$ cat config.mk
export PLATFORM = asap7
export DESIGN_NAME = equiv_sweep
export DESIGN_NICKNAME = d
export VERILOG_FILES = /design/src/rtl/sweep_pkg.sv /design/src/rtl/settle_timer.sv /design/src/rtl/equiv_sweep.sv
export SDC_FILE = /design/constraint.sdc
export NUM_CORES = 1
export LEC_CHECK = 0
export BUFFER_PORTS_ARGS = -buffer_cell BUFx3_ASAP7_75t_R
export CORE_ASPECT_RATIO = 0.9
export CORE_MARGIN = 1.5
export CORE_UTILIZATION = 40
export CORNER = BC
export CTS_CLUSTER_DIAMETER = 30
export DETAILED_ROUTE_END_ITERATION = 16
export PLACE_DENSITY_LB_ADDON = 0.25
export SLEW_MARGIN = 20
export SYNTH_ARGS = -nofsm -noshare
export SYNTH_HDL_FRONTEND = slang
export SYNTH_SLANG_ARGS = --single-unit
$ cat constraint.sdc
# times in ps, capacitances in fF
create_clock -name clk -period 460 [get_ports clk]
set_input_delay 0 -clock clk [delete_from_list [all_inputs] [get_ports clk]]
set_output_delay 0 -clock clk [all_outputs]
set_load 0.5 [all_outputs]
$ cat src/rtl/sweep_pkg.sv
// Shared constants for the equivalence sweep controller: FSM state codes,
// default evaluator width and the vec bit position of each evaluator variable.
package sweep_pkg;

  localparam int unsigned NVarsDefault = 4;

  localparam logic [1:0] StIdle   = 2'd0;
  localparam logic [1:0] StApply  = 2'd1;
  localparam logic [1:0] StSample = 2'd2;
  localparam logic [1:0] StDone   = 2'd3;

  localparam int unsigned XBit = 3;
  localparam int unsigned YBit = 2;
  localparam int unsigned WBit = 1;
  localparam int unsigned ZBit = 0;

endpackage

$ cat src/rtl/settle_timer.sv
// Counts the cycles a vector has been applied; expire_o marks the last APPLY cycle.
module settle_timer #(
  parameter int unsigned SETTLE = 1
) (
  input  logic clk,
  input  logic reset,
  input  logic load_i,
  input  logic en_i,
  output logic expire_o
);

  localparam int unsigned CntW = (SETTLE < 2) ? 1 : $clog2(SETTLE);
  localparam logic [CntW-1:0] CntLast = CntW'(SETTLE - 1);
  localparam logic [CntW-1:0] CntOne  = CntW'(1);

  logic [CntW-1:0] cnt_q, cnt_d;

  assign expire_o = en_i && (cnt_q == CntLast);

  always_comb begin
    cnt_d = cnt_q;
    if (load_i) begin
      cnt_d = '0;
    end else if (en_i && !expire_o) begin
      cnt_d = cnt_q + CntOne;
    end
  end

  always_ff @(posedge clk) begin
    if (reset) begin
      cnt_q <= '0;
    end else begin
      cnt_q <= cnt_d;
    end
  end

endmodule

$ cat src/rtl/equiv_sweep.sv
// Walks every input vector of a boolean evaluator, captures both forms' truth
// tables and reports whether the two forms are equivalent.
module equiv_sweep import sweep_pkg::*; #(
  parameter int unsigned N_VARS = NVarsDefault,
  parameter int unsigned SETTLE = 1
) (
  input  logic                 clk,
  input  logic                 reset,
  input  logic                 start,
  input  logic                 a_in,
  input  logic                 b_in,
  output logic [N_VARS-1:0]    vec,
  output logic                 busy,
  output logic                 done,
  output logic                 pass,
  output logic [N_VARS:0]      mismatch_count,
  output logic                 fail_valid,
  output logic [N_VARS-1:0]    first_fail,
  output logic [2**N_VARS-1:0] tt_a,
  output logic [2**N_VARS-1:0] tt_b
);

  localparam int unsigned NVec = 2**N_VARS;
  localparam logic [N_VARS-1:0] VecLast = N_VARS'(NVec - 1);
  localparam logic [N_VARS-1:0] VecOne  = N_VARS'(1);
  localparam logic [N_VARS:0]   MmOne   = (N_VARS + 1)'(1);

  logic [1:0]        state_q, state_d;
  logic [N_VARS-1:0] vec_q, vec_d;
  logic [NVec-1:0]   tt_a_q, tt_a_d, tt_b_q, tt_b_d;
  logic [N_VARS:0]   mm_q, mm_d;
  logic              fv_q, fv_d, pass_q, pass_d;
  logic [N_VARS-1:0] ff_q, ff_d;
  logic              load, expire;

  settle_timer #(
    .SETTLE(SETTLE)
  ) u_settle_timer (
    .clk     (clk),
    .reset   (reset),
    .load_i  (load),
    .en_i    (state_q == StApply),
    .expire_o(expire)
  );

  always_comb begin
    state_d = state_q;
    vec_d   = vec_q;
    tt_a_d  = tt_a_q;
    tt_b_d  = tt_b_q;
    mm_d    = mm_q;
    fv_d    = fv_q;
    ff_d    = ff_q;
    pass_d  = pass_q;
    load    = 1'b0;
    case (state_q)
      StIdle: begin
        if (start) begin
          state_d = StApply;
          vec_d   = '0;
          tt_a_d  = '0;
          tt_b_d  = '0;
          mm_d    = '0;
          fv_d    = 1'b0;
          ff_d    = '0;
          pass_d  = 1'b0;
          load    = 1'b1;
        end
      end
      StApply: begin
        if (expire) state_d = StSample;
      end
      StSample: begin
        tt_a_d[vec_q] = a_in;
        tt_b_d[vec_q] = b_in;
        if (a_in != b_in) begin
          mm_d = mm_q + MmOne;
          if (!fv_q) begin
            fv_d = 1'b1;
            ff_d = vec_q;
          end
        end
        // Verdict is registered on the way into DONE so it is already valid with the done pulse.
        if (vec_q == VecLast) begin
          state_d = StDone;
          pass_d  = (mm_d == '0);
        end else begin
          vec_d   = vec_q + VecOne;
          state_d = StApply;
          load    = 1'b1;
        end
      end
      default: begin
        state_d = StIdle;
        vec_d   = '0;
      end
    endcase
  end

  always_ff @(posedge clk) begin
    if (reset) begin
      state_q <= StIdle;
      vec_q   <= '0;
      tt_a_q  <= '0;
      tt_b_q  <= '0;
      mm_q    <= '0;
      fv_q    <= 1'b0;
      ff_q    <= '0;
      pass_q  <= 1'b0;
    end else begin
      state_q <= state_d;
      vec_q   <= vec_d;
      tt_a_q  <= tt_a_d;
      tt_b_q  <= tt_b_d;
      mm_q    <= mm_d;
      fv_q    <= fv_d;
      ff_q    <= ff_d;
      pass_q  <= pass_d;
    end
  end

  assign vec            = vec_q;
  assign busy           = (state_q == StApply) || (state_q == StSample);
  assign done           = (state_q == StDone);
  assign pass           = pass_q;
  assign mismatch_count = mm_q;
  assign fail_valid     = fv_q;
  assign first_fail     = ff_q;
  assign tt_a           = tt_a_q;
  assign tt_b           = tt_b_q;

endmodule
# Word-level counts from Yosys, hierarchy flattened
# Cells that the tools add are included.
[totals]
register_bits = 50
in_bits = 5
output_inout_bits = 49
word_cells = 71
[classes]
n_addsub = 3
n_lt_le_gt_ge = 2
n_eq_ne = 11
n_mux = 29
bitwise = 2
reduce_logical = 15
[op_table]
columns = ["op", "n"]
rows = [
  ["$pmux W16 S2", 2],
  ["$bwmux W16", 2],
  ["$mux W16", 1],
  ["$mux W4", 4],
  ["$mux W5", 3],
  ["$ne A2 B2 Y1 const B", 6],
  ["$pmux W4 S3", 1],
  ["$pmux W5 S2", 1],
  ["$reduce_and A3 Y1", 3],
  ["$pmux W4 S2", 1],
  ["$mux W1", 6],
  ["$mux W2", 3],
  ["$pmux W1 S2", 3],
  ["$pmux W2 S3", 1],
  ["$add A5 B1 Y5 const B", 1],
  ["$logic_not A5 Y1", 1],
  ["$lt A4 B5 Y1 const B", 1],
  ["$add A4 B1 Y4 const B", 1],
  ["$demux W1 S4", 1],
  ["$eq A2 B2 Y1 const B", 2],
  ["$eq A4 B4 Y1 const B", 1],
  ["$ge A4 B1 Y1 const B", 1],
  ["$reduce_and A2 Y1", 2],
  ["$reduce_and A4 Y1", 1],
  ["other kinds (10)", 13],
]

# Longest topological paths before layout
# Gate-level depths: netlist of run 1.
[depth]
depth_word = 6
depth_mapped = 6
mapped_depth_nobuf = 4

# Hierarchy
# Synthesis of run 1 repeated with hierarchy kept, for this count alone.
[unflattened]
hier_cells = 331
hier_area_um2 = 39.628
[by_module_without_submodules]
columns = ["module", "instances", "cells_per_inst", "area_per_inst_um2", "seq_area_each_um2"]
rows = [
  ["equiv_sweep", 1, 327, 39.089, 14.288],
  ["settle_timer", 1, 4, 0.539, 0.292],
]

# Worst setup path after synthesis of run 1
# No wires, ideal clock.
[synth_timing]
path_type = "register -> register"
from = "register state_q[1]"
to = "register tt_a_q[2] (netlist: tt_a[2])"
setup_ps = 15.1
arrival_time_ps = 160.6
t_required_ps = 444.9
setup_slack_ps = 284.3
path_stages_with_launch = 6
path_buffers = 1
period_less_slack_ps = 175.7
path_cell_list = "DFFHQNx1 > INVx1 > BUFx2 > AND4x1 > AND4x1 > OA21x2"
[synth_via]
elab_chain_cells = 3
word_cells_on_any_way = 6
cone_classes = "eq/ne (2); mux (1); reduce/logical (3)"
[synth_rtl]
columns = ["item", "line", "rtl"]
rows = [
  ["start, declared", "equiv_sweep.sv:28", "logic [1:0] state_q, state_d;"],
  ["start signal, assigned", "equiv_sweep.sv:102", "state_q <= StIdle;"],
  ["start signal, assigned", "equiv_sweep.sv:111", "state_q <= state_d;"],
  ["$eq A2 B2 Y1 or $logic_not A2 Y1 (tied branches)", "equiv_sweep.sv:56", "case (state_q)"],
  ["$reduce_bool A2 Y1 (no source line) or $ne A2 B2 Y1 (tied branches)", "-", ""],
  ["$reduce_and A2 Y1 (no source line)", "-", ""],
  ["end signal, assigned", "equiv_sweep.sv:113", "tt_a_q <= tt_a_d;"],
  ["end, declared", "equiv_sweep.sv:30", "logic [NVec-1:0] tt_a_q, tt_a_d, tt_b_q, tt_b_d;"],
]
# Several ways; a longest one is shown, not always the timed one.
# A chain may end at the register's enable or synchronous reset.

# Worst setup path after layout of run 1
[layout_timing]
from = "register state_q[1]"
to = "register pass_q (netlist: pass)"
[layout_via]
elab_chain_cells = 3
word_cells_on_any_way = 7
cone_classes = "eq/ne (3); mux (1); reduce/logical (3)"
[layout_rtl]
columns = ["item", "line", "rtl"]
rows = [
  ["$eq A2 B2 Y1 or $logic_not A2 Y1 (tied branches)", "equiv_sweep.sv:56", ""],
  ["$ne A2 B2 Y1 (no source line) or $reduce_bool A2 Y1 (tied branches)", "-", ""],
  ["$reduce_and A3 Y1 (no source line)", "-", ""],
  ["end signal, assigned", "equiv_sweep.sv:118", "pass_q <= pass_d;"],
  ["end, declared", "equiv_sweep.sv:32", "logic fv_q, fv_d, pass_q, pass_d;"],
]
# Several ways; a longest one is shown, not always the timed one.

==> results.md, run 1 <==
- CTS-repair resized insts: 0
- I/O pins: 54
- DP Wirelength: 565 um
- Max cap viols: 0
- Post-route ant nets: 0
- CTS buffer count: 5
- Maximum vdd drop: 2460 uV
- Commonest non-fill, non-tap cell in the layout: BUFx3
- Yosys warnings: 1
- # rows: 34
- CTS H-tree lvls: 2
- WL per Instance: 1.87 um
- Fin crit share: 56.5%
- RSZ-0062 raised after global routing: no
- Internal power: 0.224 mW
- Critical Path Source Type: flip-flop
- Slew HR: 57.1%
- FF+latch count, synth: 50
- CTS tree: built
- Seq/Total Area, Yosys: 37.4%
- Routed wire length: 806 um
- Clock power share: 34.5%
- TNS Setup: 0 ps
- Largest area contributor in the netlist: DFFHQNx1
- CTS clk-pin slew, worst paths: 34 ps
- CP Max Fanout: 22
- Vias in the first global route: 2663
- Die height: 12.4 um
- Synth area leaders: DFFHQNx1 37%, AOI21x1 6.3%, NAND2x1 6.1%, INVx1 5.6%, OR3x1 5.6%
- Comb pwr share: 9.8%
- Drt drc: 0
- Synth-to-Final Area Change: 15.1%
- Mapped Cells: 321
- Post-synthesis cell type count: 32
- Async SR Flop Fraction: 0%
- Clk root buf: BUFx2
- Wl on M2: 334 um
- Total track usage: 5.90%
- Netlist Area Pre-Place: 38.9 um^2
- Critical Path Sink Type: flip-flop
- Starting Density: 40.9%
- Sw frac: 26.0%
- Via count: 2921
- Largest net degree at the start of global routing: 35
- Die ar.: 166 um^2
- Status: finished, final reports clean
- Clock Latency Late Sink: 42 ps
- Total global routing overflow: 0
- Req. time, crit path: 496 ps
- Leading cell types in the layout, fill and taps excluded: 53 x BUFx3, 50 x INVx1, 50 x DFFHQNx1, 27 x NAND2x1, 25 x OR3x1
- Share of layout cells above drive strength 1: 31.2%
- Arr. time, crit path: 296 ps
- Starting DRT DRC Count: 74
- Pwr Density: 6750 mW/mm^2
- Reg-to-reg slack, setup: 200 ps
- Post-Layout Cell Count: 430
- Synth Flop Type: DFFHQNx1
- Syn nets: 326
- Core ar.: 95.2 um^2
- DR WL M3: 377 um
- Maximum clock frequency: 3850 MHz
- M4 wire len: 68 um
- Final Hold Viols: 0
- Synthesized area per cell: 0.121 um^2
- First-pass GRT wire length: 1280 um
- CP Class: flip-flop to flip-flop
- Worst-case reg-to-reg path depth: 4
- Dpl cells: 416
- Sink Count: 50
- Min-Delay Path Class: input port to flip-flop
- Horiz. Die Dim: 13.4 um
- Fraction of synthesized cell area taken by the top area cell type: 37.4%
- Longest Clk Path Bufs: 2
- Power share of the sequential group: 55.7%
- Final setup vio count: 0
- Placer Congestion: 0.509
- Lkg Pwr: 29.3 nW
- Port Buffers: 53
- Fin nets: 366
- Final min period: 260 ps
- Least-Margin Pin Slew: 137 ps
- Hold depth: 3
- Switching power: 0.0788 mW
- Worst Skew: 3.67 ps
- First-pass DRT Iterations: 3
- DR vias/cell: 6.79
- Fill count: 522
- Antenna Cells: 0
- Slew Limit Fails: 0
metal layers:
layer / global-route usage, % / share of wire (%) / vias to the layer above
M1: - / - / 1174
M2: 13.6 / 41 / 1562
M7: 0 / 0 / -
M5: 1.27 / 3.1 / 0
M3: 11.5 / 47 / 152
M6: 0 / 0 / 0
M4: 2.28 / 8.4 / 33
stage by stage:
step	hold WS (ps)	area (um^2)	total power [mW]	setup WS [ps]	utilization [%]
floorplan	7.97	38.9	0.201	284	-
finish	1.81	44.8	0.302	200	47.1
global placement	24.0	43.4	0.203	208	45.6
global route	4.39	44.8	0.309	193	47.1
CTS	0.943	44.8	0.304	203	47.1
detailed placement	24.3	43.4	0.203	204	45.6
power groups by stage:
| stage | Clock, mW | Sequential [mW] | Combinational, mW |
|---|---|---|---|
| global route | 0.109 | 0.169 | 0.0314 |
| finish | 0.104 | 0.168 | 0.0298 |
| CTS | 0.106 | 0.168 | 0.0299 |
| detailed placement | 0 | 0.175 | 0.0285 |
| floorplan | 0 | 0.172 | 0.0290 |
| global placement | 0 | 0.175 | 0.0285 |
path summary, 6_finish.rpt:
kind / startpoint / endpoint
setup / recovery: state_q[1]$_SDFFE_PP0P_ / pass$_SDFFE_PP0P_
hold / removal: reset / tt_b[15]$_SDFFE_PP0P_
setup reg to reg: state_q[1]$_SDFFE_PP0P_ / pass$_SDFFE_PP0P_
hold reg to reg: mismatch_count[1]$_SDFFE_PP0P_ / mismatch_count[1]$_SDFFE_PP0P_
worst max-delay path, cell delays in order (launching register included):
cell and delay (ps):
DFFHQNx1 76, INVx1 72, AND4x1 56, OA211x2 23, AO32x2 21
final cells by class:
type | instances | area, um^2 | share of cell area [%]
flip-flops and latches | 50 | 14.6 | 32.5
clock buffers | 7 | 0.875 | 1.95
repair buffers | 59 | 5.07 | 11.3
multi-input cells | 194 | 20.0 | 44.6
inverters | 51 | 2.25 | 5.01
well taps | 68 | 1.98 | 4.43
clock inverters | 1 | 0.0729 | 0.163
state kept, by name, summed over array words and instances (netlist names):
register	count
first_fail	4
vec	4
u_settle_timer.cnt_q	1
pass	1
tt_b	16
fail_valid	1
state_q	2
mismatch_count	5
tt_a	16
Yosys cell counts (2+ instances only):
cell,count
NAND2x1,27
OA21x2,17
AND3x1,13
BUFx3,4
AND2x2,6
AO221x1,2
OAI21x1,6
OR4x1,4
INVx1,50
NOR2x1,12
DFFHQNx1,50
OR2x2,2
BUFx2,19
AO21x1,9
OA211x2,15
AOI21x1,21
BUFx6f,2
OAI22x1,2
AND5x1,13
AND4x1,11
OR3x1,25
cell families (layout without fill, tap and decap cells):
family	Yosys count	count (layout)	share of synthesized area, %
buffers and inverters	77	118	11.3
AO/OA/AOI/OAI	75	75	21.6
XOR/XNOR	4	4	1.72
AND/OR/NAND/NOR	115	115	28.0
flip-flops	50	50	37.4
what timing repair did:
| action | CTS | global route |
|---|---|---|
| hold buffers | 6 | 0 |
| endpoints found under the hold margin | 42 | 0 |
| setup buffers | 0 | 0 |
Power figures use the tool's default switching activity.
==> run 2, diff against run 1 <==
- clock period: 460 -> 270 ps (I/O delays scaled with it)
==> results.md, run 2 (synthesis results as in run 1) <==
- Status: finished, final reports clean
- DP Wirelength: 582 um (+2.9%)
- Sink Count: 50 (unchanged)
- Drt drc: 0 (unchanged)
- Horiz. Die Dim: 13.4 um (unchanged)
- DR vias/cell: 6.89 (+1.5%)
- Synth-to-Final Area Change: 16.3%
- Pwr Density: 10900 mW/mm^2 (+61%)
- Design Power: 0.494 mW (+63%)
- Die height: 12.4 um (unchanged)
- Maximum clock frequency: 4870 MHz (+27%)
- Post-Layout Cell Count: 438 (+1.9%)
- Routed wire length: 822 um (+2.0%)
- Core ar.: 95.2 um^2 (unchanged)
- Layer with the highest usage: M2
- Port Buffers: 53 (unchanged)
- WL per Instance: 1.88 um (+0.12%)
- Critical Path Source Type: flip-flop
- Lkg Pwr: 29.9 nW (+2.1%)
- CP Max Fanout: 16 (-27%)
- Longest Clk Path Bufs: 2 (unchanged)
- Least-Margin Pin Slew: 120 ps (-17.3 ps)
- Maximum vdd drop: 2690 uV (+9.3%)
- Placer Congestion: 0.525 (+3.2%)
- Setup Fix Bufs, Post-CTS: 0 (unchanged)
- Pre-CTS setup slack: 67.9 ps (-136 ps)
- Hold Buf Count CTS: 8 (+2)
- Slew Limit Fails: 0 (unchanged)
- Grt M2 use: 14.2% (+0.61 points)
- Final setup vio count: 0 (unchanged)
- Die ar.: 166 um^2 (unchanged)
- Req. time, crit path: 302 ps (-194 ps)
- First-pass DRT Iterations: 3 (unchanged)
- # rows: 34 (unchanged)
- Worst Skew: 4.18 ps (+0.511 ps)
- Min-Delay Path Class: input port to flip-flop
- Fin crit share: 76.0% (+19 points)
- First-pass GRT wire length: 1340 um (+4.5%)
- Max cap viols: 0 (unchanged)
- Antenna Cells: 0 (unchanged)
- Fill count: 522 (unchanged)
- CTS tree: built
- Total track usage: 6.08% (+0.18 points)
- Via count: 3019 (+3.4%)
- Dpl cells: 422 (+1.4%)
- Share of layout cells above drive strength 1: 32.7% (+1.5 points)
- Arr. time, crit path: 237 ps (-59 ps)
- M3 Use GR: 11.6% (+0.092 points)
- RSZ-0062 raised after global routing: no
- Critical Path Sink Type: flip-flop
- Vias in the first global route: 2856 (+7.2%)
- Grt M4 use: 2.24% (-0.048 points)
- Fin nets: 374 (+2.2%)
- Clock Latency Late Sink: 43 ps (about the same)
- Slew HR: 62.5% (+5.4 points)
- Final worst slack: 64.9 ps (-135 ps)
- Final min period: 205 ps (-54.8 ps)
- Total global routing overflow: 0 (unchanged)
- Clk root buf: BUFx2
- Starting DRT DRC Count: 101 (+36%)
- Commonest non-fill, non-tap cell in the layout: BUFx3
- Post-route ant nets: 0 (unchanged)
- I/O pins: 54 (unchanged)
- CTS buffer count: 5 (unchanged)
- Leading cell types in the layout, fill and taps excluded: 59 x BUFx3, 50 x INVx1, 50 x DFFHQNx1, 27 x NAND2x1, 25 x OR3x1
- Hold depth: 4 (+1)
- CTS clk-pin slew, worst paths: 35 ps (about the same)
- TNS Setup: 0 ps (unchanged)
- Final Hold Viols: 0 (unchanged)
- CTS-repair resized insts: 0 (unchanged)
- CTS H-tree lvls: 2 (unchanged)
- Starting Density: 40.9% (unchanged)
- CP Class: flip-flop to flip-flop
- Worst-case reg-to-reg path depth: 4 (unchanged)
- Largest net degree at the start of global routing: 28 (-20%)
[run 2: metrics by stage]
step	hold WS, ps	instance area [um^2]	utilization, %
after floorplan	7.97	38.9	-
after global placement	24.6	43.9	46.2
after detailed placement	24.2	43.9	46.2
after CTS	3.12	45.3	47.6
after global routing	1.69	45.3	47.6
final	4.07	45.3	47.6
[run 2: metal layers]
layer | vias to the layer above | routed length (um)
M4 | 33 | 63
M7 | - | 0
M1 | 1193 | -
M2 | 1641 | 352
M3 | 152 | 374
M5 | 0 | 30
M6 | 0 | 0
[run 2: critical path, cell delays in order, from the launching register on]
cell	delay, ps
DFFHQNx1	74
INVx1	39
OR3x1	41
OR4x1	32
OAI21x1	6
[run 2: final cells by class]
cell class	count	area (um^2)	area share (%)
Multi-Input combinational cell	194	20.0	44.1
Clock inverter	1	0.102	0.225
Clock buffer	7	0.671	1.48
Sequential cell	50	14.6	32.2
Tap cell	68	1.98	4.38
Timing Repair Buffer	67	5.74	12.7
Inverter	51	2.25	4.96
[run 2: worst paths after layout]
path | slack [ps] | startpoint | end
setup reg to reg | 65 | state_q[0]$_SDFFE_PP0P_ | mismatch_count[1]$_SDFFE_PP0P_
setup / recovery | 65 | state_q[0]$_SDFFE_PP0P_ | mismatch_count[1]$_SDFFE_PP0P_
hold reg to reg | 43 | mismatch_count[1]$_SDFFE_PP0P_ | mismatch_count[1]$_SDFFE_PP0P_
hold / removal | 4 | a_in | tt_a[13]$_SDFFE_PP0P_
[run 2: where the power goes]
part | switching [mW] | internal, mW | leakage (nW)
registers | 0.00401 | 0.280 | 8.24
logic | 0.0354 | 0.0201 | 21.1
clock network | 0.0950 | 0.0588 | 0.571
total | 0.134 | 0.359 | 29.9
